## src/rtl/uart_pkg.sv

```systemverilog
`default_nettype none
//------------------------------------------------------------------------------
// Module  : uart_pkg
// Purpose : Shared register offsets, bit positions and FSM encodings for the
//           UART controller.
// Rev     : 1.0  initial release
//------------------------------------------------------------------------------
package uart_pkg;

   // Register selects, decoded from addr[4:2]
   localparam logic [2:0] OFF_STATUS = 3'd0;
   localparam logic [2:0] OFF_CTRL   = 3'd1;
   localparam logic [2:0] OFF_TXDATA = 3'd2;
   localparam logic [2:0] OFF_RXDATA = 3'd3;
   localparam logic [2:0] OFF_ERRCLR = 3'd4;

   // STATUS bit positions
   localparam int ST_TX_COUNT_LSB = 0;
   localparam int ST_RX_COUNT_LSB = 9;
   localparam int ST_TX_FULL      = 18;
   localparam int ST_RX_EMPTY     = 19;
   localparam int ST_TX_BUSY      = 20;
   localparam int ST_OVERRUN      = 21;
   localparam int ST_FRAMING      = 22;
   localparam int ST_PARITY       = 23;

   // CTRL bit positions
   localparam int CT_PARITY_EN  = 16;
   localparam int CT_PARITY_ODD = 17;
   localparam int CT_TWO_STOP   = 18;
   localparam int CT_IRQ_RX_EN  = 19;
   localparam int CT_IRQ_TXE_EN = 20;

   localparam logic [15:0] DIV_MIN = 16'd4;

   typedef enum logic [2:0] {
      TX_IDLE   = 3'd0,
      TX_START  = 3'd1,
      TX_DATA   = 3'd2,
      TX_PARITY = 3'd3,
      TX_STOP   = 3'd4
   } tx_state_t;

   typedef enum logic [2:0] {
      RX_IDLE   = 3'd0,
      RX_START  = 3'd1,
      RX_DATA   = 3'd2,
      RX_PARITY = 3'd3,
      RX_STOP   = 3'd4
   } rx_state_t;

   // Divisors below the minimum cannot place a mid-bit sample, so clamp them
   function automatic logic [15:0] clamp_div(input logic [15:0] d);
      return (d < DIV_MIN) ? DIV_MIN : d;
   endfunction

endpackage
`default_nettype wire

```

## src/rtl/sync_fifo.sv

```systemverilog
`default_nettype none
//------------------------------------------------------------------------------
// Module  : sync_fifo
// Purpose : Single-clock FIFO with occupancy count; pushes when full and pops
//           when empty are ignored.
// Rev     : 1.0  initial release
//------------------------------------------------------------------------------
module sync_fifo #(
   parameter int WIDTH = 8,
   parameter int DEPTH = 16
) (
   input  logic                     clk,
   input  logic                     rst_n,
   input  logic                     push,
   input  logic [WIDTH-1:0]         push_data,
   input  logic                     pop,
   output logic [WIDTH-1:0]         pop_data,
   output logic                     full,
   output logic                     empty,
   output logic [$clog2(DEPTH):0]   count
);
   localparam int AW = $clog2(DEPTH);
   localparam logic [AW:0] DEPTH_CNT = DEPTH[AW:0];

   logic [WIDTH-1:0] mem [DEPTH];
   logic [AW-1:0]    wr_ptr;
   logic [AW-1:0]    rd_ptr;
   logic             do_push;
   logic             do_pop;

   assign do_push  = push && !full;
   assign do_pop   = pop && !empty;
   assign full     = (count == DEPTH_CNT);
   assign empty    = (count == '0);
   assign pop_data = mem[rd_ptr];

   // Storage array carries no reset; only valid entries are ever read
   always_ff @(posedge clk) begin
      if (do_push) mem[wr_ptr] <= push_data;
   end

   // Pointers wrap naturally at the power-of-two depth
   always_ff @(posedge clk or negedge rst_n) begin
      if (!rst_n) begin
         wr_ptr <= '0;
         rd_ptr <= '0;
         count  <= '0;
      end else begin
         if (do_push) wr_ptr <= wr_ptr + 1'b1;
         if (do_pop)  rd_ptr <= rd_ptr + 1'b1;
         case ({do_push, do_pop})
            2'b10:   count <= count + 1'b1;
            2'b01:   count <= count - 1'b1;
            default: count <= count;
         endcase
      end
   end

endmodule
`default_nettype wire

```

## src/rtl/uart_ctrl.sv

```systemverilog
`default_nettype none
//------------------------------------------------------------------------------
// Module  : uart_ctrl
// Purpose : Register-mapped UART with TX/RX FIFOs, parity, 1/2 stop bits,
//           sticky error flags and a level interrupt.
// Rev     : 1.0  initial release
//------------------------------------------------------------------------------
module uart_ctrl
   import uart_pkg::*;
#(
   parameter int CLK_DIV_RST = 16,
   parameter int FIFO_DEPTH  = 16
) (
   input  logic        clk,
   input  logic        rst_n,
   output logic        tx,
   input  logic        rx,
   input  logic [5:0]  addr,
   input  logic [31:0] data_in,
   output logic [31:0] data_out,
   input  logic        write_enable,
   input  logic        read_enable,
   output logic        irq
);
   localparam int CW = $clog2(FIFO_DEPTH) + 1;

   logic [2:0]    reg_sel;
   logic [15:0]   divisor;
   logic          parity_en, parity_odd, two_stop, irq_rx_en, irq_txe_en;
   logic          tx_push, tx_pop, tx_full, tx_empty, tx_busy;
   logic          rx_push, rx_pop, rx_full, rx_empty;
   logic [7:0]    tx_fifo_data, rx_fifo_data, rx_push_data;
   logic [CW-1:0] tx_count, rx_count;
   logic [8:0]    tx_count9, rx_count9;
   logic          errclr;
   logic          overrun, framing_err, parity_err;
   logic          unused_ok;

   assign reg_sel   = addr[4:2];
   assign tx_push   = write_enable && (reg_sel == OFF_TXDATA);
   assign rx_pop    = read_enable && (reg_sel == OFF_RXDATA) && !rx_empty;
   assign errclr    = write_enable && (reg_sel == OFF_ERRCLR);
   assign tx_count9 = 9'(tx_count);
   assign rx_count9 = 9'(rx_count);
   assign unused_ok = ^{addr[5], addr[1:0], data_in[31:24]};

   sync_fifo #(.WIDTH(8), .DEPTH(FIFO_DEPTH)) u_tx_fifo (
      .clk(clk), .rst_n(rst_n), .push(tx_push), .push_data(data_in[7:0]),
      .pop(tx_pop), .pop_data(tx_fifo_data), .full(tx_full), .empty(tx_empty),
      .count(tx_count));

   sync_fifo #(.WIDTH(8), .DEPTH(FIFO_DEPTH)) u_rx_fifo (
      .clk(clk), .rst_n(rst_n), .push(rx_push), .push_data(rx_push_data),
      .pop(rx_pop), .pop_data(rx_fifo_data), .full(rx_full), .empty(rx_empty),
      .count(rx_count));

   // CTRL register; divisor writes are clamped to the legal minimum
   always_ff @(posedge clk or negedge rst_n) begin
      if (!rst_n) begin
         divisor    <= 16'(CLK_DIV_RST);
         parity_en  <= 1'b0;
         parity_odd <= 1'b0;
         two_stop   <= 1'b0;
         irq_rx_en  <= 1'b0;
         irq_txe_en <= 1'b0;
      end else if (write_enable && (reg_sel == OFF_CTRL)) begin
         divisor    <= clamp_div(data_in[15:0]);
         parity_en  <= data_in[CT_PARITY_EN];
         parity_odd <= data_in[CT_PARITY_ODD];
         two_stop   <= data_in[CT_TWO_STOP];
         irq_rx_en  <= data_in[CT_IRQ_RX_EN];
         irq_txe_en <= data_in[CT_IRQ_TXE_EN];
      end
   end

   // ---------------- transmitter ----------------
   tx_state_t   tx_state;
   logic [15:0] tx_div, tx_cnt;
   logic [7:0]  tx_shift;
   logic [2:0]  tx_bit;
   logic        tx_par_en, tx_two_stop, tx_par_bit, tx_stop2;
   logic        tx_bit_end, tx_frame_done;

   assign tx_bit_end    = (tx_cnt == tx_div - 16'd1);
   assign tx_frame_done = (tx_state == TX_STOP) && tx_bit_end && (!tx_two_stop || tx_stop2);
   // A new frame starts from IDLE or straight out of the last stop bit
   assign tx_pop        = !tx_empty && ((tx_state == TX_IDLE) || tx_frame_done);
   assign tx_busy       = (tx_state != TX_IDLE);

   // TX frame sequencer; frame settings are latched when the byte is popped
   always_ff @(posedge clk or negedge rst_n) begin
      if (!rst_n) begin
         tx_state    <= TX_IDLE;
         tx          <= 1'b1;
         tx_div      <= 16'(CLK_DIV_RST);
         tx_cnt      <= '0;
         tx_shift    <= '0;
         tx_bit      <= '0;
         tx_par_en   <= 1'b0;
         tx_two_stop <= 1'b0;
         tx_par_bit  <= 1'b0;
         tx_stop2    <= 1'b0;
      end else if (tx_pop) begin
         tx_state    <= TX_START;
         tx          <= 1'b0;
         tx_cnt      <= '0;
         tx_div      <= divisor;
         tx_par_en   <= parity_en;
         tx_two_stop <= two_stop;
         tx_par_bit  <= (^tx_fifo_data) ^ parity_odd;
         tx_shift    <= tx_fifo_data;
         tx_bit      <= '0;
         tx_stop2    <= 1'b0;
      end else if (tx_state != TX_IDLE) begin
         if (!tx_bit_end) begin
            tx_cnt <= tx_cnt + 16'd1;
         end else begin
            tx_cnt <= '0;
            case (tx_state)
               TX_START: begin
                  tx_state <= TX_DATA;
                  tx       <= tx_shift[0];
                  tx_shift <= tx_shift >> 1;
               end
               TX_DATA: begin
                  if (tx_bit == 3'd7) begin
                     tx_state <= tx_par_en ? TX_PARITY : TX_STOP;
                     tx       <= tx_par_en ? tx_par_bit : 1'b1;
                  end else begin
                     tx_bit   <= tx_bit + 3'd1;
                     tx       <= tx_shift[0];
                     tx_shift <= tx_shift >> 1;
                  end
               end
               TX_PARITY: begin
                  tx_state <= TX_STOP;
                  tx       <= 1'b1;
               end
               TX_STOP: begin
                  if (tx_two_stop && !tx_stop2) tx_stop2 <= 1'b1;
                  else                          tx_state <= TX_IDLE;
               end
               default: tx_state <= TX_IDLE;
            endcase
         end
      end
   end

   // ---------------- receiver ----------------
   logic        sync0, sync1, rx_prev, rx_fall;
   rx_state_t   rx_state;
   logic [15:0] rx_div, rx_cnt;
   logic [7:0]  rx_shift;
   logic [2:0]  rx_bit;
   logic        rx_par_en, rx_par_odd, rx_par_ok;
   logic        rx_sample, rx_bit_end;

   assign rx_fall    = rx_prev && !sync1;
   assign rx_sample  = (rx_cnt == (rx_div >> 1));
   assign rx_bit_end = (rx_cnt == rx_div - 16'd1);

   // Two-flop synchronizer plus one history flop for start-edge detection
   always_ff @(posedge clk or negedge rst_n) begin
      if (!rst_n) begin
         sync0   <= 1'b1;
         sync1   <= 1'b1;
         rx_prev <= 1'b1;
      end else begin
         sync0   <= rx;
         sync1   <= sync0;
         rx_prev <= sync1;
      end
   end

   // RX frame sequencer; returns to IDLE at mid-stop so the next start edge is caught
   always_ff @(posedge clk or negedge rst_n) begin
      if (!rst_n) begin
         rx_state     <= RX_IDLE;
         rx_div       <= 16'(CLK_DIV_RST);
         rx_cnt       <= '0;
         rx_shift     <= '0;
         rx_bit       <= '0;
         rx_par_en    <= 1'b0;
         rx_par_odd   <= 1'b0;
         rx_par_ok    <= 1'b0;
         rx_push      <= 1'b0;
         rx_push_data <= '0;
         overrun      <= 1'b0;
         framing_err  <= 1'b0;
         parity_err   <= 1'b0;
      end else begin
         rx_push <= 1'b0;
         // Clears first so that a same-cycle error below overrides them
         if (errclr && data_in[ST_OVERRUN]) overrun     <= 1'b0;
         if (errclr && data_in[ST_FRAMING]) framing_err <= 1'b0;
         if (errclr && data_in[ST_PARITY])  parity_err  <= 1'b0;
         if (rx_state == RX_IDLE) begin
            if (rx_fall) begin
               rx_state   <= RX_START;
               rx_cnt     <= '0;
               rx_div     <= divisor;
               rx_par_en  <= parity_en;
               rx_par_odd <= parity_odd;
               rx_bit     <= '0;
            end
         end else begin
            rx_cnt <= rx_bit_end ? 16'd0 : rx_cnt + 16'd1;
            case (rx_state)
               RX_START: begin
                  if (rx_sample && sync1) rx_state <= RX_IDLE;
                  else if (rx_bit_end)    rx_state <= RX_DATA;
               end
               RX_DATA: begin
                  if (rx_sample) rx_shift <= {sync1, rx_shift[7:1]};
                  if (rx_bit_end) begin
                     rx_bit <= rx_bit + 3'd1;
                     if (rx_bit == 3'd7) rx_state <= rx_par_en ? RX_PARITY : RX_STOP;
                  end
               end
               RX_PARITY: begin
                  if (rx_sample)  rx_par_ok <= (sync1 == ((^rx_shift) ^ rx_par_odd));
                  if (rx_bit_end) rx_state  <= RX_STOP;
               end
               RX_STOP: begin
                  if (rx_sample) begin
                     rx_state <= RX_IDLE;
                     if (!sync1)                        framing_err <= 1'b1;
                     else if (rx_par_en && !rx_par_ok)  parity_err  <= 1'b1;
                     else if (rx_full)                  overrun     <= 1'b1;
                     else begin
                        rx_push      <= 1'b1;
                        rx_push_data <= rx_shift;
                     end
                  end
               end
               default: rx_state <= RX_IDLE;
            endcase
         end
      end
   end

   // Registered level interrupt
   always_ff @(posedge clk or negedge rst_n) begin
      if (!rst_n) irq <= 1'b0;
      else        irq <= (irq_rx_en && !rx_empty) ||
                         (irq_txe_en && (tx_count == '0) && !tx_busy) ||
                         overrun || framing_err || parity_err;
   end

   // Combinational register read mux
   always_comb begin
      data_out = '0;
      case (reg_sel)
         OFF_STATUS: data_out = {8'd0, parity_err, framing_err, overrun, tx_busy,
                                 rx_empty, tx_full, rx_count9, tx_count9};
         OFF_CTRL:   data_out = {11'd0, irq_txe_en, irq_rx_en, two_stop, parity_odd,
                                 parity_en, divisor};
         OFF_RXDATA: data_out = {23'd0, !rx_empty, rx_fifo_data};
         default:    data_out = '0;
      endcase
   end

endmodule
`default_nettype wire

```

## config.mk

```make
export PLATFORM = ihp-sg13g2
export DESIGN_NAME = uart_ctrl
export DESIGN_NICKNAME = d
export VERILOG_FILES = /design/src/rtl/uart_pkg.sv /design/src/rtl/sync_fifo.sv /design/src/rtl/uart_ctrl.sv
export SDC_FILE = /design/constraint.sdc
export NUM_CORES = 1
export LEC_CHECK = 0
export BUFFER_PORTS_ARGS = -buffer_cell sg13g2_buf_2
export CORE_MARGIN = 22
export CORE_UTILIZATION = 59
export CTS_CLUSTER_DIAMETER = 80
export DETAILED_ROUTE_END_ITERATION = 8
export GPL_TIMING_DRIVEN = 0
export PLACE_DENSITY = 0.79
export SLEW_MARGIN = 10
export SYNTH_ARGS = -nofsm -noshare
export SYNTH_HDL_FRONTEND = slang
export SYNTH_HIERARCHICAL = 1
export SYNTH_SLANG_ARGS = --single-unit
```

## constraint.sdc

```tcl
create_clock -name clk -period 3.45 [get_ports clk]
set_clock_uncertainty 0.15 [all_clocks]
set_input_delay 0.1725 -clock clk [delete_from_list [all_inputs] [get_ports clk]]
set_output_delay 0.1725 -clock clk [all_outputs]
set_load 0.03 [all_outputs]
```

## ihp-sg13g2_excerpts/config.mk

```make
# From ihp-sg13g2/config.mk (excerpt)
# A value set with ?= is a default, which the design's own settings replace.
export DONT_USE_CELLS += \
sg13g2_lgcp_1 \
sg13g2_sighold \
sg13g2_slgcp_1 \
sg13g2_dfrbp_2
export IO_PLACER_V ?= Metal2
export IO_PLACER_H ?= Metal3
export MIN_ROUTING_LAYER    ?= Metal2
export MAX_ROUTING_LAYER    ?= Metal5
```

## ihp-sg13g2_excerpts/tech.lef

```lef
# From ihp-sg13g2/lef/sg13g2_tech.lef (excerpt)
LAYER Metal2
  TYPE ROUTING ;
  DIRECTION VERTICAL ;
  PITCH 0.48 ;
  WIDTH 0.20 ;
END Metal2
LAYER Metal3
  TYPE ROUTING ;
  DIRECTION HORIZONTAL ;
  PITCH 0.42 ;
  WIDTH 0.20 ;
END Metal3
LAYER Metal4
  TYPE ROUTING ;
  DIRECTION VERTICAL ;
  PITCH 0.48 ;
  WIDTH 0.20 ;
END Metal4
LAYER Metal5
  TYPE ROUTING ;
  DIRECTION HORIZONTAL ;
  PITCH 0.42 ;
  WIDTH 0.20 ;
END Metal5
# From ihp-sg13g2/lef/sg13g2_stdcell.lef (excerpt)
SITE CoreSite
  CLASS CORE ;
  SIZE 0.48 BY 3.78 ;
END CoreSite
```

## ihp-sg13g2_excerpts/setRC.tcl

```tcl
# From ihp-sg13g2/setRC.tcl (excerpt)
# Resistance in kohm and capacitance in pF, per um of wire. Final timing uses extracted values instead.
set_layer_rc -layer Metal2 -resistance 2.53519E-03 -capacitance 1.69121E-04
set_layer_rc -layer Metal3 -resistance 1.54329E-03 -capacitance 1.82832E-04
set_layer_rc -layer Metal4 -resistance 6.31424E-04 -capacitance 1.66454E-04
set_layer_rc -layer Metal5 -resistance 6.84051E-04 -capacitance 8.57431E-05
set_wire_rc -signal -resistance 2.07259E-03 -capacitance 1.73072E-04
set_wire_rc -clock -resistance 2.48603E-03 -capacitance 1.44812E-04
```

## ihp-sg13g2_excerpts/cells.lib

```liberty
/* Parts of the Liberty data used for synthesis and timing (excerpt, values as in the source). It
   holds, for a selection of cell families, the type with the most instances after synthesis (run
   1). Some cells of the worst setup path after layout (run 1) are included. Some of that path's
   arcs have their delay table, with only the index points near the path's slews and loads. Of an
   arc's conditions, only those that set its delay on the path are kept. Other cells, attributes and
   tables are omitted. */
/* ihp-sg13g2/lib/sg13g2_stdcell_typ_1p20V_25C.lib */
library (sg13g2_stdcell_typ_1p20V_25C) {
  delay_model : table_lookup;
  capacitive_load_unit (1,pf);
  leakage_power_unit : "1pW";
  time_unit : "1ns";
  voltage_unit : "1V";
  input_threshold_pct_fall : 50;
  input_threshold_pct_rise : 50;
  nom_temperature : 25;
  nom_voltage : 1.2;
  output_threshold_pct_fall : 50;
  output_threshold_pct_rise : 50;
  slew_lower_threshold_pct_fall : 20;
  slew_lower_threshold_pct_rise : 20;
  slew_upper_threshold_pct_fall : 80;
  slew_upper_threshold_pct_rise : 80;
  operating_conditions (sg13g2_stdcell_typ_1p20V_25C) {
    process : 1;
    temperature : 25;
    voltage : 1.2;
  }
  lu_table_template (TIMING_DELAY_7x7ds1) {
    variable_1 : input_net_transition;
    variable_2 : total_output_net_capacitance;
  }
  cell (sg13g2_a221oi_1) {
    area : 14.5152;
    pin (Y) {
      direction : "output";
      function : "!((A1*A2)+(B1*B2)+C1)";
      timing () {
        related_pin : "A2";
        timing_sense : negative_unate;
        timing_type : combinational;
        when : "(A1 * B1 * !B2 * !C1)";
        cell_rise (TIMING_DELAY_7x7ds1) {
          index_1 ("0.0186, 0.0966");
          index_2 ("0.001, 0.0234");
          values ( \
            "0.118621, 0.318279", \
            "0.148888, 0.349803" \
          );
        }
      }
    }
    pin (A1) {
      direction : "input";
      capacitance : 0.00296655;
    }
    pin (A2) {
      direction : "input";
      capacitance : 0.00300247;
    }
    pin (B1) {
      direction : "input";
      capacitance : 0.00292453;
    }
    pin (B2) {
      direction : "input";
      capacitance : 0.00302059;
    }
    pin (C1) {
      direction : "input";
      capacitance : 0.0028559;
    }
  }
  cell (sg13g2_buf_1) {
    area : 7.2576;
    cell_leakage_power : 110.317;
    pin (X) {
      direction : "output";
      function : "A";
    }
    pin (A) {
      direction : "input";
      capacitance : 0.00226339;
    }
  }
  cell (sg13g2_buf_4) {
    area : 14.5152;
    pin (X) {
      direction : "output";
      function : "A";
      timing () {
        related_pin : "A";
        timing_sense : positive_unate;
        timing_type : combinational;
        cell_fall (TIMING_DELAY_7x7ds1) {
          index_1 ("0.0186, 0.0966, 0.174, 0.3294");
          index_2 ("0.001, 0.0936");
          values ( \
            "0.0624446, 0.126646", \
            "0.0998451, 0.165055", \
            "0.124525, 0.191821", \
            "0.159644, 0.231784" \
          );
        }
      }
    }
    pin (A) {
      direction : "input";
      capacitance : 0.00370215;
    }
  }
  cell (sg13g2_dfrbpq_1) {
    area : 48.9888;
    cell_leakage_power : 510.516;
    pin (Q) {
      direction : "output";
      function : "IQ";
      timing () {
        related_pin : "CLK";
        timing_sense : non_unate;
        timing_type : rising_edge;
        cell_fall (TIMING_DELAY_7x7ds1) {
          index_1 ("0.0186, 0.0966");
          index_2 ("0.001, 0.0234, 0.039");
          values ( \
            "0.154285, 0.209118, 0.243731", \
            "0.191894, 0.246853, 0.281603" \
          );
        }
      }
    }
    pin (CLK) {
      direction : "input";
      capacitance : 0.00276968;
    }
    pin (D) {
      direction : "input";
      capacitance : 0.00141962;
    }
    pin (RESET_B) {
      direction : "input";
      capacitance : 0.00508666;
    }
    ff (IQ,IQN) {
      clear : "RESET_B'";
      clocked_on : "CLK";
      next_state : "D";
    }
  }
  cell (sg13g2_mux2_1) {
    area : 18.144;
    cell_leakage_power : 246.339;
    pin (X) {
      direction : "output";
      function : "(!S*A0)+(S*A1)";
    }
    pin (A0) {
      direction : "input";
      capacitance : 0.00278055;
    }
    pin (A1) {
      direction : "input";
      capacitance : 0.00288461;
    }
    pin (S) {
      direction : "input";
      capacitance : 0.00505031;
    }
  }
  cell (sg13g2_nand2b_1) {
    area : 9.072;
    pin (Y) {
      direction : "output";
      function : "!(!A_N*B)";
      timing () {
        related_pin : "B";
        timing_sense : negative_unate;
        timing_type : combinational;
        cell_fall (TIMING_DELAY_7x7ds1) {
          index_1 ("0.0966, 0.174");
          index_2 ("0.0234, 0.039");
          values ( \
            "0.167966, 0.232847", \
            "0.198831, 0.266945" \
          );
        }
      }
    }
    pin (A_N) {
      direction : "input";
      capacitance : 0.00224218;
    }
    pin (B) {
      direction : "input";
      capacitance : 0.00302537;
    }
  }
  cell (sg13g2_nor4_1) {
    area : 10.8864;
    pin (Y) {
      direction : "output";
      function : "!(A+B+C+D)";
      timing () {
        related_pin : "B";
        timing_sense : negative_unate;
        timing_type : combinational;
        cell_rise (TIMING_DELAY_7x7ds1) {
          index_1 ("0.174, 0.3294, 0.6408");
          index_2 ("0.001, 0.0234");
          values ( \
            "0.152795, 0.425111", \
            "0.176436, 0.465207", \
            "0.20601, 0.536736" \
          );
        }
      }
    }
    pin (A) {
      direction : "input";
      capacitance : 0.00298675;
    }
    pin (B) {
      direction : "input";
      capacitance : 0.003003;
    }
    pin (C) {
      direction : "input";
      capacitance : 0.00297233;
    }
    pin (D) {
      direction : "input";
      capacitance : 0.00283259;
    }
  }
  cell (sg13g2_or4_1) {
    area : 14.5152;
    pin (X) {
      direction : "output";
      function : "(A+B+C+D)";
      timing () {
        related_pin : "B";
        timing_sense : positive_unate;
        timing_type : combinational;
        cell_fall (TIMING_DELAY_7x7ds1) {
          index_1 ("0.0186, 0.0966");
          index_2 ("0.001, 0.0234, 0.039");
          values ( \
            "0.181325, 0.268258, 0.309495", \
            "0.207851, 0.294941, 0.336359" \
          );
        }
      }
    }
    pin (A) {
      direction : "input";
      capacitance : 0.00258785;
    }
    pin (B) {
      direction : "input";
      capacitance : 0.00249715;
    }
    pin (C) {
      direction : "input";
      capacitance : 0.00246439;
    }
    pin (D) {
      direction : "input";
      capacitance : 0.00238229;
    }
  }
}
```

# Cells and area after synthesis (run 1), for the excerpt's cell types
[synth_cells_by_type] cell_type="dfrbpq_1" count=419 area_um2=20526.3
[synth_cells_by_type] cell_type="mux2_1" count=359 area_um2=6513.7
[synth_cells_by_type] cell_type="buf_1" count=112 area_um2=812.9
[synth_cells_by_type] cell_type="nand2b_1" count=39 area_um2=353.8
[synth_cells_by_type] cell_type="nor4_1" count=30 area_um2=326.6
[synth_cells_by_type] cell_type="buf_4" count=22 area_um2=319.3
[synth_cells_by_type] cell_type="a221oi_1" count=12 area_um2=174.2
[synth_cells_by_type] cell_type="or4_1" count=7 area_um2=101.6
[synth_cells_by_type] cell_type="other types (35)" count=804 area_um2=10217.8
[synth_cells_by_type] cell_type="all cells" count=1804 area_um2=39346.2

# Cell delays on the worst setup path of the routed design (run 1)
# With extracted wires. A load is pins plus wire; the timer also models wire resistance, so a delay can differ from the table's value at that load.
[layout_launch] path_type="register -> register" launch_clock_arrival_ns=0.3515
[layout_path_arcs] cell_type="dfrbpq_1" pins="CLK->Q" edge_in_out="rise->fall" input_wire_delay_ns=0.0000 input_slew_ns=0.0270 load_pF=0.0137 arc_delay_ns=0.1893 out_arrival_ns=0.5408
[layout_path_arcs] cell_type="buf_8" pins="A->X" edge_in_out="fall->fall" input_wire_delay_ns=0.0002 input_slew_ns=0.0502 load_pF=0.0280 arc_delay_ns=0.0875 out_arrival_ns=0.6285
[layout_path_arcs] cell_type="nor4_2" pins="A->Y" edge_in_out="fall->rise" input_wire_delay_ns=0.0005 input_slew_ns=0.0264 load_pF=0.0214 arc_delay_ns=0.2364 out_arrival_ns=0.8655
[layout_path_arcs] cell_type="nand4_1" pins="C->Y" edge_in_out="rise->fall" input_wire_delay_ns=0.0001 input_slew_ns=0.2324 load_pF=0.0049 arc_delay_ns=0.1672 out_arrival_ns=1.0328
[layout_path_arcs] cell_type="buf_4" pins="A->X" edge_in_out="fall->fall" input_wire_delay_ns=0.0000 input_slew_ns=0.1078 load_pF=0.0273 arc_delay_ns=0.1219 out_arrival_ns=1.1548
[layout_path_arcs] cell_type="or4_1" pins="B->X" edge_in_out="fall->fall" input_wire_delay_ns=0.0003 input_slew_ns=0.0369 load_pF=0.0055 arc_delay_ns=0.2050 out_arrival_ns=1.3601
[layout_path_arcs] cell_type="a221oi_1" pins="A2->Y" edge_in_out="fall->rise" input_wire_delay_ns=0.0001 input_slew_ns=0.0486 load_pF=0.0048 arc_delay_ns=0.1646 out_arrival_ns=1.5248
[layout_path_arcs] cell_type="and4_1" pins="D->X" edge_in_out="rise->rise" input_wire_delay_ns=0.0001 input_slew_ns=0.1280 load_pF=0.0155 arc_delay_ns=0.2298 out_arrival_ns=1.7547
[layout_path_arcs] cell_type="buf_8" pins="A->X" edge_in_out="rise->rise" input_wire_delay_ns=0.0004 input_slew_ns=0.0863 load_pF=0.0306 arc_delay_ns=0.1003 out_arrival_ns=1.8554
[layout_path_arcs] cell_type="nand2_2" pins="B->Y" edge_in_out="rise->fall" input_wire_delay_ns=0.0005 input_slew_ns=0.0308 load_pF=0.0126 arc_delay_ns=0.0629 out_arrival_ns=1.9188
[layout_path_arcs] cell_type="a21oi_2" pins="A2->Y" edge_in_out="fall->rise" input_wire_delay_ns=0.0001 input_slew_ns=0.0574 load_pF=0.0564 arc_delay_ns=0.2290 out_arrival_ns=2.1479
[layout_path_arcs] cell_type="buf_8" pins="A->X" edge_in_out="rise->rise" input_wire_delay_ns=0.0004 input_slew_ns=0.2507 load_pF=0.0172 arc_delay_ns=0.1426 out_arrival_ns=2.2909
[layout_path_arcs] cell_type="buf_1" pins="A->X" edge_in_out="rise->rise" input_wire_delay_ns=0.0003 input_slew_ns=0.0331 load_pF=0.0656 arc_delay_ns=0.2387 out_arrival_ns=2.5299
[layout_path_arcs] cell_type="buf_1" pins="A->X" edge_in_out="rise->rise" input_wire_delay_ns=0.0009 input_slew_ns=0.2709 load_pF=0.0350 arc_delay_ns=0.2229 out_arrival_ns=2.7537
[layout_path_arcs] cell_type="nand2b_1" pins="B->Y" edge_in_out="rise->fall" input_wire_delay_ns=0.0003 input_slew_ns=0.1493 load_pF=0.0278 arc_delay_ns=0.2076 out_arrival_ns=2.9616
[layout_path_arcs] cell_type="nor4_1" pins="B->Y" edge_in_out="fall->rise" input_wire_delay_ns=0.0003 input_slew_ns=0.1755 load_pF=0.0092 arc_delay_ns=0.2520 out_arrival_ns=3.2139
[layout_path_arcs] cell_type="nor3_1" pins="C->Y" edge_in_out="rise->fall" input_wire_delay_ns=0.0002 input_slew_ns=0.2119 load_pF=0.0034 arc_delay_ns=0.0746 out_arrival_ns=3.2887
[layout_path_arcs] cell_type="nor2b_1" pins="A->Y" edge_in_out="fall->rise" input_wire_delay_ns=0.0000 input_slew_ns=0.0559 load_pF=0.0022 arc_delay_ns=0.0536 out_arrival_ns=3.3424
[layout_capture] t_arrival_ns=3.3424 required_time_ns=3.5319 path_slack_ns=0.1895

==> tab_implementation.tex, run 1 <==
\begin{tabular}{lr}
\hline
Metric & Value \\
\hline
\multicolumn{2}{l}{\textbf{Outcome}} \\
Run status & finished, final reports clean \\
\multicolumn{2}{l}{\textbf{Cells and area}} \\
Final layout net count & 2354 \\
Commonest non-fill, non-tap cell in the layout & dfrbpq\_1 \\
Synth-to-Final Area Change & 16.1\% \\
Most frequent cells in the layout & 419 x dfrbpq\_1, 359 x mux2\_1, 256 x tiehi \\
Share of post-route cells with drive strength above 1 & 0.102 \\
Number of diodes & 0 \\
\multicolumn{2}{l}{\textbf{Critical path}} \\
Critical path launch point type & flop \\
Type of element capturing the critical path & flop \\
Critical path start-end classification & reg -> reg \\
Worst path required time & 3.53 ns \\
Peak fanout along the critical path & 8 \\
Data arrival time of the critical path & between 3 and 4 ns \\
\multicolumn{2}{l}{\textbf{Routing}} \\
Number of violations reported at the end of detailed-routing iteration 0 & 978 \\
WL final & 74300 microns \\
WL/cell & 32.1 microns \\
Number of nets with antenna violations after routing & 0 \\
Vias per std cell & 6.46 \\
Drc violations & 0 \\
Pre-Repair DR Iteration Count & 5 \\
Via count & 15000 \\
\multicolumn{2}{l}{\textbf{Die}} \\
Core ar. & $\sim$66000 sq um \\
Height of the die & 302 microns \\
Std-Cell Rows & slightly below 70 \\
Starting utilization of the core area & 0.594 \\
Die span in x & just over 300 microns \\
Die footprint & 91400 sq um \\
I/O pin total & 77 \\
Number of tap cells added at floorplan & 0 \\
\multicolumn{2}{l}{\textbf{Place}} \\
Placer congestion estimate & approximately 0.48 \\
Dpl hpwl & 55400 microns \\
Count of input and output buffers & 54 \\
\multicolumn{2}{l}{\textbf{GRT}} \\
Largest net degree at the start of global routing & 9 \\
Global-route wire length before repair & 112000 microns \\
Number of global-route vias before repair & 15200 \\
Antenna violations before repair & 1 \\
Global-route congestion overflow total & 0 \\
GRT Resource Usage Total & 0.105 \\
\multicolumn{2}{l}{\textbf{Clock network}} \\
Total clock buffers created by CTS & 62 \\
Clk Tree Root Cell & buf\_8 \\
Worst-case clock buffer depth & 3 \\
Number of cells upsized or downsized after cts & 0 \\
Clock tree from TritonCTS & done \\
Later-pin clock latency in the skew report & 0.35 ns \\
CTS clk-pin slew, worst paths & 0.03 ns \\
TritonCTS sink count & around 420 \\
Maximum level of the CTS H-tree & 3 \\
\multicolumn{2}{l}{\textbf{Flow run}} \\
Max-cap violation count & 0 \\
\multicolumn{2}{l}{\textbf{STA}} \\
Transition time at the pin with the least slew margin & between 0.4 and 0.5 ns \\
Total count of max-transition violations in the final report & 0 \\
Setup total negative slack & 0 ns \\
Setup repair after global routing missed its margin & false \\
Final count of hold timing violations & 0 \\
Top achievable clock speed & 307 MHz \\
Endpoints failing setup & 0 \\
Min Tclk post-route & 3.26 ns \\
Worst relative slew slack & 0.811 \\
Number of max-fanout violations in the final report & 0 \\
Fraction of the cycle the final worst path needs & 0.945 \\
\multicolumn{2}{l}{\textbf{Synthesis}} \\
Post-Synthesis Cells & 1804 \\
Register area share after synthesis & 0.522 \\
Unique masters post-synth & 43 \\
Syn Std Cell Area & 39300 sq um \\
Number of register bits inferred by synthesis & 419 \\
Yosys warning count & 5 \\
Syn\_area\_per\_cell & 21.8 sq um \\
\multicolumn{2}{l}{\textbf{Pwr}} \\
PD cells & roughly 350 nW/um\^{}2 \\
Leakage power of the design & 1630 nW \\
Overall power after layout & approximately 16 mW \\
Maximum VDD drop & 7.92 mV \\
\multicolumn{2}{l}{\textbf{Min path}} \\
Hold WC Path Type & in -> reg \\
\hline
\end{tabular}
## cell usage after synthesis, drive strengths merged
master / n / area, sq um
nor2b: 29 / 263
a22oi: 24 / 260
tielo: 1 / 7.26
or4: 11 / 167
a21oi: 45 / 414
dfrbpq: 419 / 20500
o21ai: 64 / 581
nand2b: 39 / 354
nor4: 42 / 588
nand3: 35 / 318
nand2: 79 / 581
buf: 192 / 2150
xnor2: 54 / 784
or3: 13 / 165
and2: 28 / 254
or2: 23 / 209
a21o: 16 / 205
and4: 10 / 147
nor2: 79 / 577
nor3: 27 / 267
mux4: 59 / 2250
mux2: 368 / 6690
inv: 47 / 269
tiehi: 2 / 14.5
xor2: 44 / 639
a221oi: 12 / 174
nand4: 23 / 250
and3: 6 / 76.2
nand3b: 13 / 165
## flip-flops by register name (all words and copies together) (netlist names), 3 cells and up
name              cells
rx_cnt               16
rx_state              3
u_tx_fifo/rd_ptr      4
tx_cnt               16
u_rx_fifo/mem       128
rx_div               16
u_rx_fifo/wr_ptr      4
rx_bit                3
u_tx_fifo/count       5
rx_shift              8
tx_shift              8
rx_push_data          8
u_tx_fifo/wr_ptr      4
u_tx_fifo/mem       128
u_rx_fifo/rd_ptr      4
tx_bit                3
u_rx_fifo/count       5
tx_div               16
tx_state              3
divisor              16
## stage by stage
| stage | hold WS (ns) | instance area (sq um) | std cells | util | setup WS (ns) |
|---|---|---|---|---|---|
| floorplan | 0.0336 | 41200 | 2065 | - | 0.860 |
| global placement | 0.0367 | 41700 | 2119 | 0.630 | 0.534 |
| detailed placement | 0.0380 | 42400 | 2217 | 0.641 | 0.147 |
| CTS | 0.00507 | 45700 | 2310 | 0.689 | 0.142 |
| global route | 0.0168 | 45700 | 2314 | 0.689 | 0.0684 |
| finish | 0.0269 | 45700 | 2314 | 0.689 | 0.190 |
## critical path, cell delays in order (launching register included)
cell and delay [ns]:
dfrbpq_1 0.19, buf_8 0.09, nor4_2 0.24, nand4_1 0.17
buf_4 0.12, or4_1 0.21, a221oi_1 0.16, and4_1 0.23
buf_8 0.10, nand2_2 0.06, a21oi_2 0.23, buf_8 0.14
buf_1 0.24, buf_1 0.22, nand2b_1 0.21, nor4_1 0.25
nor3_1 0.07, nor2b_1 0.05
## final cells by class
| cell class | count | area, sq um |
|---|---|---|
| Tie cell | 264 | 1920 |
| Clock buffer | 66 | 2780 |
| Multi-Input combinational cell | 1143 | 16400 |
| Buffer | 192 | 2150 |
| Sequential cell | 419 | 20500 |
| Timing Repair Buffer | 182 | 1650 |
| Clock inverter | 1 | 7.26 |
| Inverter | 47 | 269 |
| Fill cell | 2804 | 20600 |
## worst paths after layout
path	start	slack, ns	cells after the start	to
max in group asynchronous	rst_n	1.98	6	tx_bit[2]
min in group asynchronous	rst_n	0.11	2	u_rx_fifo/wr_ptr[0]
worst min-delay path	write_enable	0.03	4	parity_err
worst max-delay path	tx_div[2]	0.19	17	u_tx_fifo/count[2]
worst max register to register	tx_div[2]	0.19	17	u_tx_fifo/count[2]
worst min register to register	sync0	0.04	0	sync1
## routing by layer
metal,vias up,part of all wire,wire length (microns),track usage
Metal5,-,0.00017,13,0
Metal4,4,0.042,3150,0.00522
Metal3,445,0.43,31800,0.163
Metal2,6993,0.53,39300,0.265
Metal1,7509,-,-,-
## logic make-up (layout without fill, tap and decap cells)
logic type	Yosys count	count (layout)	synth area share
flops	419	419	0.522
xor+xnor	98	98	0.0362
simple gates	457	457	0.111
other cells	3	264	0.000553
buf+inv	239	488	0.0615
compound gates	161	161	0.0415
mux	427	427	0.227
## power by group
group	total, mW	internal [mW]	switching, mW
Clock	3.96	2.55	1.41
Sequential	8.08	7.71	0.365
Combinational	4.02	2.17	1.85
Total	16.1	12.4	3.62
## what timing repair did
item,4_1_cts,5_1_grt
endpoints found under the hold margin,25,0
hold buffers,26,0
setup endpoints to repair,0,2
setup buffers,0,4
Power figures use the tool's default switching activity.
==> run 2: changes to the inputs <==
--- a/config.mk
+++ b/config.mk
@@ -5,13 +5,14 @@
 export SDC_FILE = /design/constraint.sdc
 export NUM_CORES = 1
 export LEC_CHECK = 0
+export ABC_AREA = 1
 export BUFFER_PORTS_ARGS = -buffer_cell sg13g2_buf_2
 export CORE_MARGIN = 22
 export CORE_UTILIZATION = 59
 export CTS_CLUSTER_DIAMETER = 80
 export DETAILED_ROUTE_END_ITERATION = 8
 export GPL_TIMING_DRIVEN = 0
-export PLACE_DENSITY = 0.79
+export PLACE_DENSITY = 0.8
 export SLEW_MARGIN = 10
 export SYNTH_ARGS = -nofsm -noshare
 export SYNTH_HDL_FRONTEND = slang
==> tab_implementation.tex, run 2 <==
\begin{tabular}{lr}
\hline
Metric & Value \\
\hline
\multicolumn{2}{l}{\textbf{STA}} \\
Top achievable clock speed & 311 MHz \\
Final-layout worst hold slack & 0.0381 ns \\
Number of max-fanout violations in the final report & 0 \\
Final count of hold timing violations & 0 \\
Worst relative slew slack & 0.791 \\
Setup total negative slack & 0 ns \\
Fraction of the cycle the final worst path needs & 0.934 \\
Transition time at the pin with the least slew margin & $\sim$0.52 ns \\
Endpoints failing setup & 0 \\
Min Tclk post-route & 3.22 ns \\
Total count of max-transition violations in the final report & 0 \\
\multicolumn{2}{l}{\textbf{Synthesis}} \\
Biggest area consumer among synthesized cells & dfrbpq\_1 \\
Top area cells in the synthesized netlist & dfrbpq\_1 53\%, nand2\_1 10\%, o21ai\_1 9.1\% \\
Yosys warning count & 5 \\
Syn Std Cell Area & 38500 sq um \\
Register area share after synthesis & 0.533 \\
Syn\_area\_per\_cell & 15.5 sq um \\
Number of register bits inferred by synthesis & 419 \\
Unique masters post-synth & 36 \\
Post-Synthesis Cells & roughly 2500 \\
Most frequently used flop master after synthesis & dfrbpq\_1 \\
Library cell with the highest instance count after synthesis & nand2\_1 \\
Area share of the largest cell type after synthesis & 0.533 \\
Post-synth top cells & 529 x nand2\_1, 419 x dfrbpq\_1, 386 x o21ai\_1 \\
\multicolumn{2}{l}{\textbf{Pwr}} \\
PD cells & 313 nW/um\^{}2 \\
Leakage power of the design & about 1500 nW \\
Overall power after layout & 14.2 mW \\
Part of the total power dissipated in sequential elements & 0.547 \\
Relative contribution of combinational cells to total power & 0.169 \\
Design internal power & roughly 11 mW \\
Net switching fraction of the power & 0.232 \\
Net switching power figure & between 3 and 4 mW \\
Clock power frac & 0.285 \\
Maximum VDD drop & 4.34 mV \\
\multicolumn{2}{l}{\textbf{Clock network}} \\
Maximum level of the CTS H-tree & 3 \\
TritonCTS sink count & 419 \\
Clk Tree Root Cell & buf\_8 \\
Later-pin clock latency in the skew report & 0.36 ns \\
Clock tree from TritonCTS & done \\
Total clock buffers created by CTS & 63 \\
CTS clk-pin slew, worst paths & roughly 0.03 ns \\
Worst-case clock buffer depth & 3 \\
\multicolumn{2}{l}{\textbf{Routing}} \\
Vias per std cell & around 6.3 \\
Via count & 19100 \\
Drc violations & 0 \\
Pre-Repair DR Iteration Count & 5 \\
Number of violations reported at the end of detailed-routing iteration 0 & between 1500 and 2000 \\
WL final & 87600 microns \\
WL/cell & 28.8 microns \\
Number of nets with antenna violations after routing & 0 \\
\multicolumn{2}{l}{\textbf{GRT}} \\
Largest net degree at the start of global routing & 9 \\
Global-route congestion overflow total & 0 \\
GRT Resource Usage Total & 0.126 \\
Number of global-route vias before repair & 18400 \\
Global-route wire length before repair & 132000 microns \\
Antenna violations before repair & 0 \\
\multicolumn{2}{l}{\textbf{Critical path}} \\
Critical path start-end classification & reg -> reg \\
Type of element capturing the critical path & flop \\
Data arrival time of the critical path & 3.30 ns \\
Worst path required time & approximately 3.5 ns \\
Peak fanout along the critical path & 8 \\
Cell count of the worst reg-to-reg path & 27 \\
Worst path max stage delay & 0.21 ns \\
Cell type of the slowest stage on the worst timing path & dfrbpq\_1 \\
Critical path launch point type & flop \\
\multicolumn{2}{l}{\textbf{Cells and area}} \\
Largest registers & u\_rx\_fifo/mem (128), u\_tx\_fifo/mem (128) \\
Synth-to-Final Area Change & 17.7\% \\
Post-Layout Inst Area & 45300 sq um \\
Most frequent cells in the layout & 529 x nand2\_1, 419 x dfrbpq\_1, 386 x o21ai\_1 \\
End-of-flow core utilization & 0.700 \\
Commonest non-fill, non-tap cell in the layout & nand2\_1 \\
Final layout net count & approximately 3000 \\
Filler cell count & approximately 3000 \\
Number of diodes & 0 \\
Share of post-route cells with drive strength above 1 & 0.101 \\
\multicolumn{2}{l}{\textbf{Flow run}} \\
Max-cap violation count & 0 \\
\multicolumn{2}{l}{\textbf{Die}} \\
Starting utilization of the core area & 0.595 \\
I/O pin total & 77 \\
Die span in x & 299 microns \\
Die footprint & 89700 sq um \\
Std-Cell Rows & 67 \\
Height of the die & 299 microns \\
Number of tap cells added at floorplan & 0 \\
Core ar. & $\sim$65000 sq um \\
\multicolumn{2}{l}{\textbf{Min path}} \\
Hold WC Path Type & in -> reg \\
Hold depth & 5 \\
\multicolumn{2}{l}{\textbf{Place}} \\
Count of input and output buffers & 57 \\
Area after DPL & between 40000 and 50000 sq um \\
Placer congestion estimate & 0.506 \\
Dpl hpwl & 67800 microns \\
\multicolumn{2}{l}{\textbf{Outcome}} \\
Run status & finished, final reports clean \\
\hline
\end{tabular}
run 2: cell count changes after synthesis, sizes merged, moves of 64 or more:
cell   before  now
a21oi      45  109
inv        47  194
mux2      368    6
nand2      79  583
nand3      35  150
nor2       79  165
o21ai      64  386
run 2: worst max-delay path: cells and delay by family, from the launching register on:
| family | cells | cell delay (ns) |
|---|---|---|
| simple gates | 18 | 1.81 |
| buf+inv | 7 | 0.72 |
| xor+xnor | 2 | 0.21 |
| flops | 1 | 0.21 |
run 2: cell families (layout without fill, tap and decap cells):
| group | Yosys count | count (layout) | share of synthesized area |
|---|---|---|---|
| AOI/OAI and AO/OA | 543 | 543 | 0.133 |
| other | 3 | 264 | 0.000566 |
| DFF | 419 | 419 | 0.533 |
| xor gates and xnor gates | 92 | 92 | 0.0347 |
| and+or+nand+nor | 1085 | 1085 | 0.232 |
| buffers and inverters | 328 | 630 | 0.0632 |
| muxes | 6 | 6 | 0.00283 |
run 2: timing repair:
action,CTS,global route
hold buffers,26,0
resized for setup,0,3
setup buffers,2,7
pin swaps,0,3
hold endpoints to repair,33,0
setup endpoints to repair,3,9
run 2: final timing paths:
kind                              startpoint             endpoint  slack (ns)
worst max-delay path               tx_div[1]   u_tx_fifo/count[3]        0.23
min in group asynchronous              rst_n  u_rx_fifo/wr_ptr[2]        0.24
worst max register to register     tx_div[1]   u_tx_fifo/count[3]        0.23
worst min register to register         sync0                sync1        0.05
max in group asynchronous              rst_n           tx_par_bit        2.07
worst min-delay path            write_enable          framing_err        0.04
run 2: final cells by class:
| class | instances | area (sq um) | area share |
|---|---|---|---|
| clock inverter | 1 | 5.44 | 0.000120 |
| inverter | 194 | 1090 | 0.0240 |
| sequential | 419 | 20500 | 0.453 |
| multi-input combinational | 1726 | 15500 | 0.343 |
| tie | 264 | 1920 | 0.0423 |
| buffer | 134 | 1350 | 0.0298 |
| clock buffer | 67 | 2840 | 0.0628 |
| timing repair buffer | 234 | 2050 | 0.0452 |
run 2: per-stage QoR:
step	worst slack [ns]	std cells
2_1_floorplan	0.778	2737
3_3_place_gp	0.239	2794
3_5_place_dp	-0.0205	2936
4_1_cts	0.0963	3032
5_1_grt	-0.0298	3039
6_report	0.229	3039
run 2: power by group through the flow:
stage	combinational, mW	clock, mW	sequential, mW
floorplan	1.59	0	7.70
global placement	2.11	0	7.79
detailed placement	2.29	0	7.80
CTS	2.32	4.03	7.75
global route	2.59	4.20	7.80
finish	2.39	4.04	7.76
run 2: routing by layer:
metal | wire (microns) | GRT usage
Metal4 | 8670 | 0.0191
Metal2 | 41400 | 0.305
Metal3 | 37100 | 0.192
Metal5 | 479 | 0.00126
==> run 3: changes to the inputs <==
--- a/config.mk
+++ b/config.mk
@@ -8,11 +8,11 @@
 export ABC_AREA = 1
 export BUFFER_PORTS_ARGS = -buffer_cell sg13g2_buf_2
 export CORE_MARGIN = 22
-export CORE_UTILIZATION = 59
+export CORE_UTILIZATION = 25
 export CTS_CLUSTER_DIAMETER = 80
+export CTS_CLUSTER_SIZE = 4
 export DETAILED_ROUTE_END_ITERATION = 8
 export GPL_TIMING_DRIVEN = 0
-export PLACE_DENSITY = 0.8
 export SLEW_MARGIN = 10
 export SYNTH_ARGS = -nofsm -noshare
 export SYNTH_HDL_FRONTEND = slang
==> tab_implementation.tex, run 3 (synthesized netlist as in run 2, its figures left out) <==
\begin{tabular}{lr}
\hline
Metric & Value \\
\hline
\multicolumn{2}{l}{\textbf{Clock network}} \\
Clock tree from TritonCTS & done \\
TritonCTS sink count & roughly 420 \\
Worst-case clock buffer depth & 3 \\
CTS clk-pin slew, worst paths & 0.02 ns \\
Clk Tree Root Cell & buf\_16 \\
Maximum level of the CTS H-tree & 4 \\
Later-pin clock latency in the skew report & between 0.3 and 0.4 ns \\
Total clock buffers created by CTS & roughly 120 \\
\multicolumn{2}{l}{\textbf{Min path}} \\
Endpoint, Worst Hold & sync1 \\
Hold depth & 0 \\
Hold WC Path Type & reg -> reg \\
Worst min-delay path startpoint & sync0 \\
\multicolumn{2}{l}{\textbf{Die}} \\
Height of the die & 436 microns \\
I/O pin total & 77 \\
Core ar. & 153000 sq um \\
Std-Cell Rows & 103 \\
Die span in x & approximately 440 microns \\
Number of tap cells added at floorplan & 0 \\
Starting utilization of the core area & 0.252 \\
Die footprint & between 150000 and 200000 sq um \\
\multicolumn{2}{l}{\textbf{Place}} \\
Setup slack at placement & -0.00279 ns \\
Dpl hpwl & 69900 microns \\
Placer congestion estimate & 0.494 \\
Number of cells in the design after placement & 2936 \\
Count of input and output buffers & 57 \\
\multicolumn{2}{l}{\textbf{Cells and area}} \\
Number of diodes & 0 \\
Largest registers & u\_rx\_fifo/mem (128), u\_tx\_fifo/mem (128) \\
Post-layout instance count excluding filler cells & 3098 \\
Share of post-route cells with drive strength above 1 & 0.119 \\
Commonest non-fill, non-tap cell in the layout & nand2\_1 \\
Synth-to-Final Area Change & 25.5\% \\
Most frequent cells in the layout & 529 x nand2\_1, 419 x dfrbpq\_1, 386 x o21ai\_1 \\
Final layout net count & 3135 \\
\multicolumn{2}{l}{\textbf{STA}} \\
Worst relative slew slack & 0.854 \\
Number of max-fanout violations in the final report & 1 \\
Total count of max-transition violations in the final report & 0 \\
Min Tclk post-route & between 3 and 4 ns \\
Top achievable clock speed & about 320 MHz \\
Setup ws final & 0.287 ns \\
Endpoints failing setup & 0 \\
Fraction of the cycle the final worst path needs & 0.917 \\
Setup repair after global routing missed its margin & false \\
Transition time at the pin with the least slew margin & 0.366 ns \\
Final count of hold timing violations & 0 \\
\multicolumn{2}{l}{\textbf{Critical path}} \\
Worst path max stage delay & 0.23 ns \\
Data arrival time of the critical path & $\sim$3.2 ns \\
Register-to-register setup slack & 0.29 ns \\
Cell mode on critical path & nand2\_2 \\
Type of element capturing the critical path & flop \\
Cell count of the worst reg-to-reg path & 28 \\
Launch instance of the worst register-to-register path & tx\_div[0] \\
Peak fanout along the critical path & 8 \\
Worst path required time & 3.52 ns \\
Critical path start-end classification & reg -> reg \\
Cell type of the slowest stage on the worst timing path & dfrbpq\_1 \\
Worst r2r dst & u\_tx\_fifo/count[3] \\
Critical path launch point type & flop \\
\multicolumn{2}{l}{\textbf{Routing}} \\
WL/cell & 29.6 microns \\
Number of violations reported at the end of detailed-routing iteration 0 & between 1000 and 1500 \\
Number of nets with antenna violations after routing & 0 \\
Vias per std cell & 6.05 \\
Pre-Repair DR Iteration Count & 5 \\
WL final & 91600 microns \\
Via count & 18700 \\
Drc violations & 0 \\
\multicolumn{2}{l}{\textbf{GRT}} \\
Number of global-route vias before repair & 18700 \\
Global-route wire length before repair & around 140000 microns \\
Antenna violations before repair & 1 \\
Largest net degree at the start of global routing & 17 \\
GRT Resource Usage Total & 0.0614 \\
Global-route congestion overflow total & 0 \\
\multicolumn{2}{l}{\textbf{Pwr}} \\
Leakage power of the design & approximately 7000 nW \\
PD cells & 364 nW/um\^{}2 \\
Maximum VDD drop & approximately 12 mV \\
\multicolumn{2}{l}{\textbf{Outcome}} \\
Violations in the final reports & max-fanout violations \\
Run status & complete, but fails checks \\
\multicolumn{2}{l}{\textbf{Flow run}} \\
Max-cap violation count & 0 \\
\hline
\end{tabular}
==> run 3: cell count changes in the layout (fill, tap and decap cells not counted) <==
cell / before / now
inv_2: 11 / 10
buf_8: 17 / 8
dlygate4sd3_1: 26 / 28
inv_1: 182 / 183
buf_1: 224 / 219
buf_16: 58 / 129
==> run 3: power by group <==
part	switching, mW	total [mW]	internal [mW]
clock network	2.00	7.40	5.40
logic	1.57	2.42	0.851
registers	0.333	7.78	7.45
total	3.90	17.6	13.7
==> run 3: area by class of cell <==
type | instances | area (sq um)
multi-input cells | 1726 | 15500
fillers | 9908 | 104000
flip-flops and latches | 419 | 20500
clock inverters | 1 | 5.44
plain buffers | 134 | 1350
repair buffers | 231 | 2040
inverters | 194 | 1090
tie cells | 264 | 1920
clock buffers | 129 | 5850
==> run 3: what timing repair did <==
| action | 4_1_cts | 5_1_grt |
|---|---|---|
| pin swaps | 1 | 2 |
| resized for setup | 0 | 2 |
| hold buffers | 28 | 0 |
| endpoints found under the hold margin | 33 | 0 |
| setup buffers | 2 | 2 |
| setup endpoints to repair | 1 | 5 |
==> run 3: critical path, delay by kind of cell, from the launching register on <==
family / cells / cell delay (ns)
AOI/OAI and AO/OA: 1 / 0.11
xor gates and xnor gates: 1 / 0.11
buffers and inverters: 6 / 0.61
DFF: 1 / 0.23
and+or+nand+nor: 20 / 1.84
==> run 3: worst max-delay path by stage <==
stage                         start            endpoint  slack, ns  cells past startpoint
after floorplan           tx_div[1]  u_tx_fifo/count[3]       0.78                     27
after global placement    tx_div[1]  u_tx_fifo/count[3]       0.20                     27
after detailed placement  tx_div[1]  u_tx_fifo/count[3]     -0.003                     28
after CTS                 tx_div[1]  u_tx_fifo/count[3]       0.09                     28
after global routing      tx_div[1]  u_tx_fifo/count[3]      0.004                     29
final                     tx_div[0]  u_tx_fifo/count[3]       0.29                     28
==> run 3: metal layers <==
layer	wire, microns	GRT usage
Metal5	109	0
Metal4	4600	0.00308
Metal3	41300	0.102
Metal2	45700	0.145
==> run 3: metrics by stage <==
step | hold slack (ns) | total power [mW] | setup TNS [ns] | utilization | instance area, sq um
final | 0.0406 | 17.6 | 0 | 0.316 | 48300
after global routing | 0.0110 | 18.1 | 0 | 0.316 | 48300
after CTS | 0.000185 | 17.6 | 0 | 0.316 | 48300
after detailed placement | 0.0356 | 10.2 | -0.00279 | 0.275 | 41900
after global placement | 0.0343 | 10.0 | 0 | 0.268 | 40900
after floorplan | 0.0336 | 9.28 | 0 | - | 40400
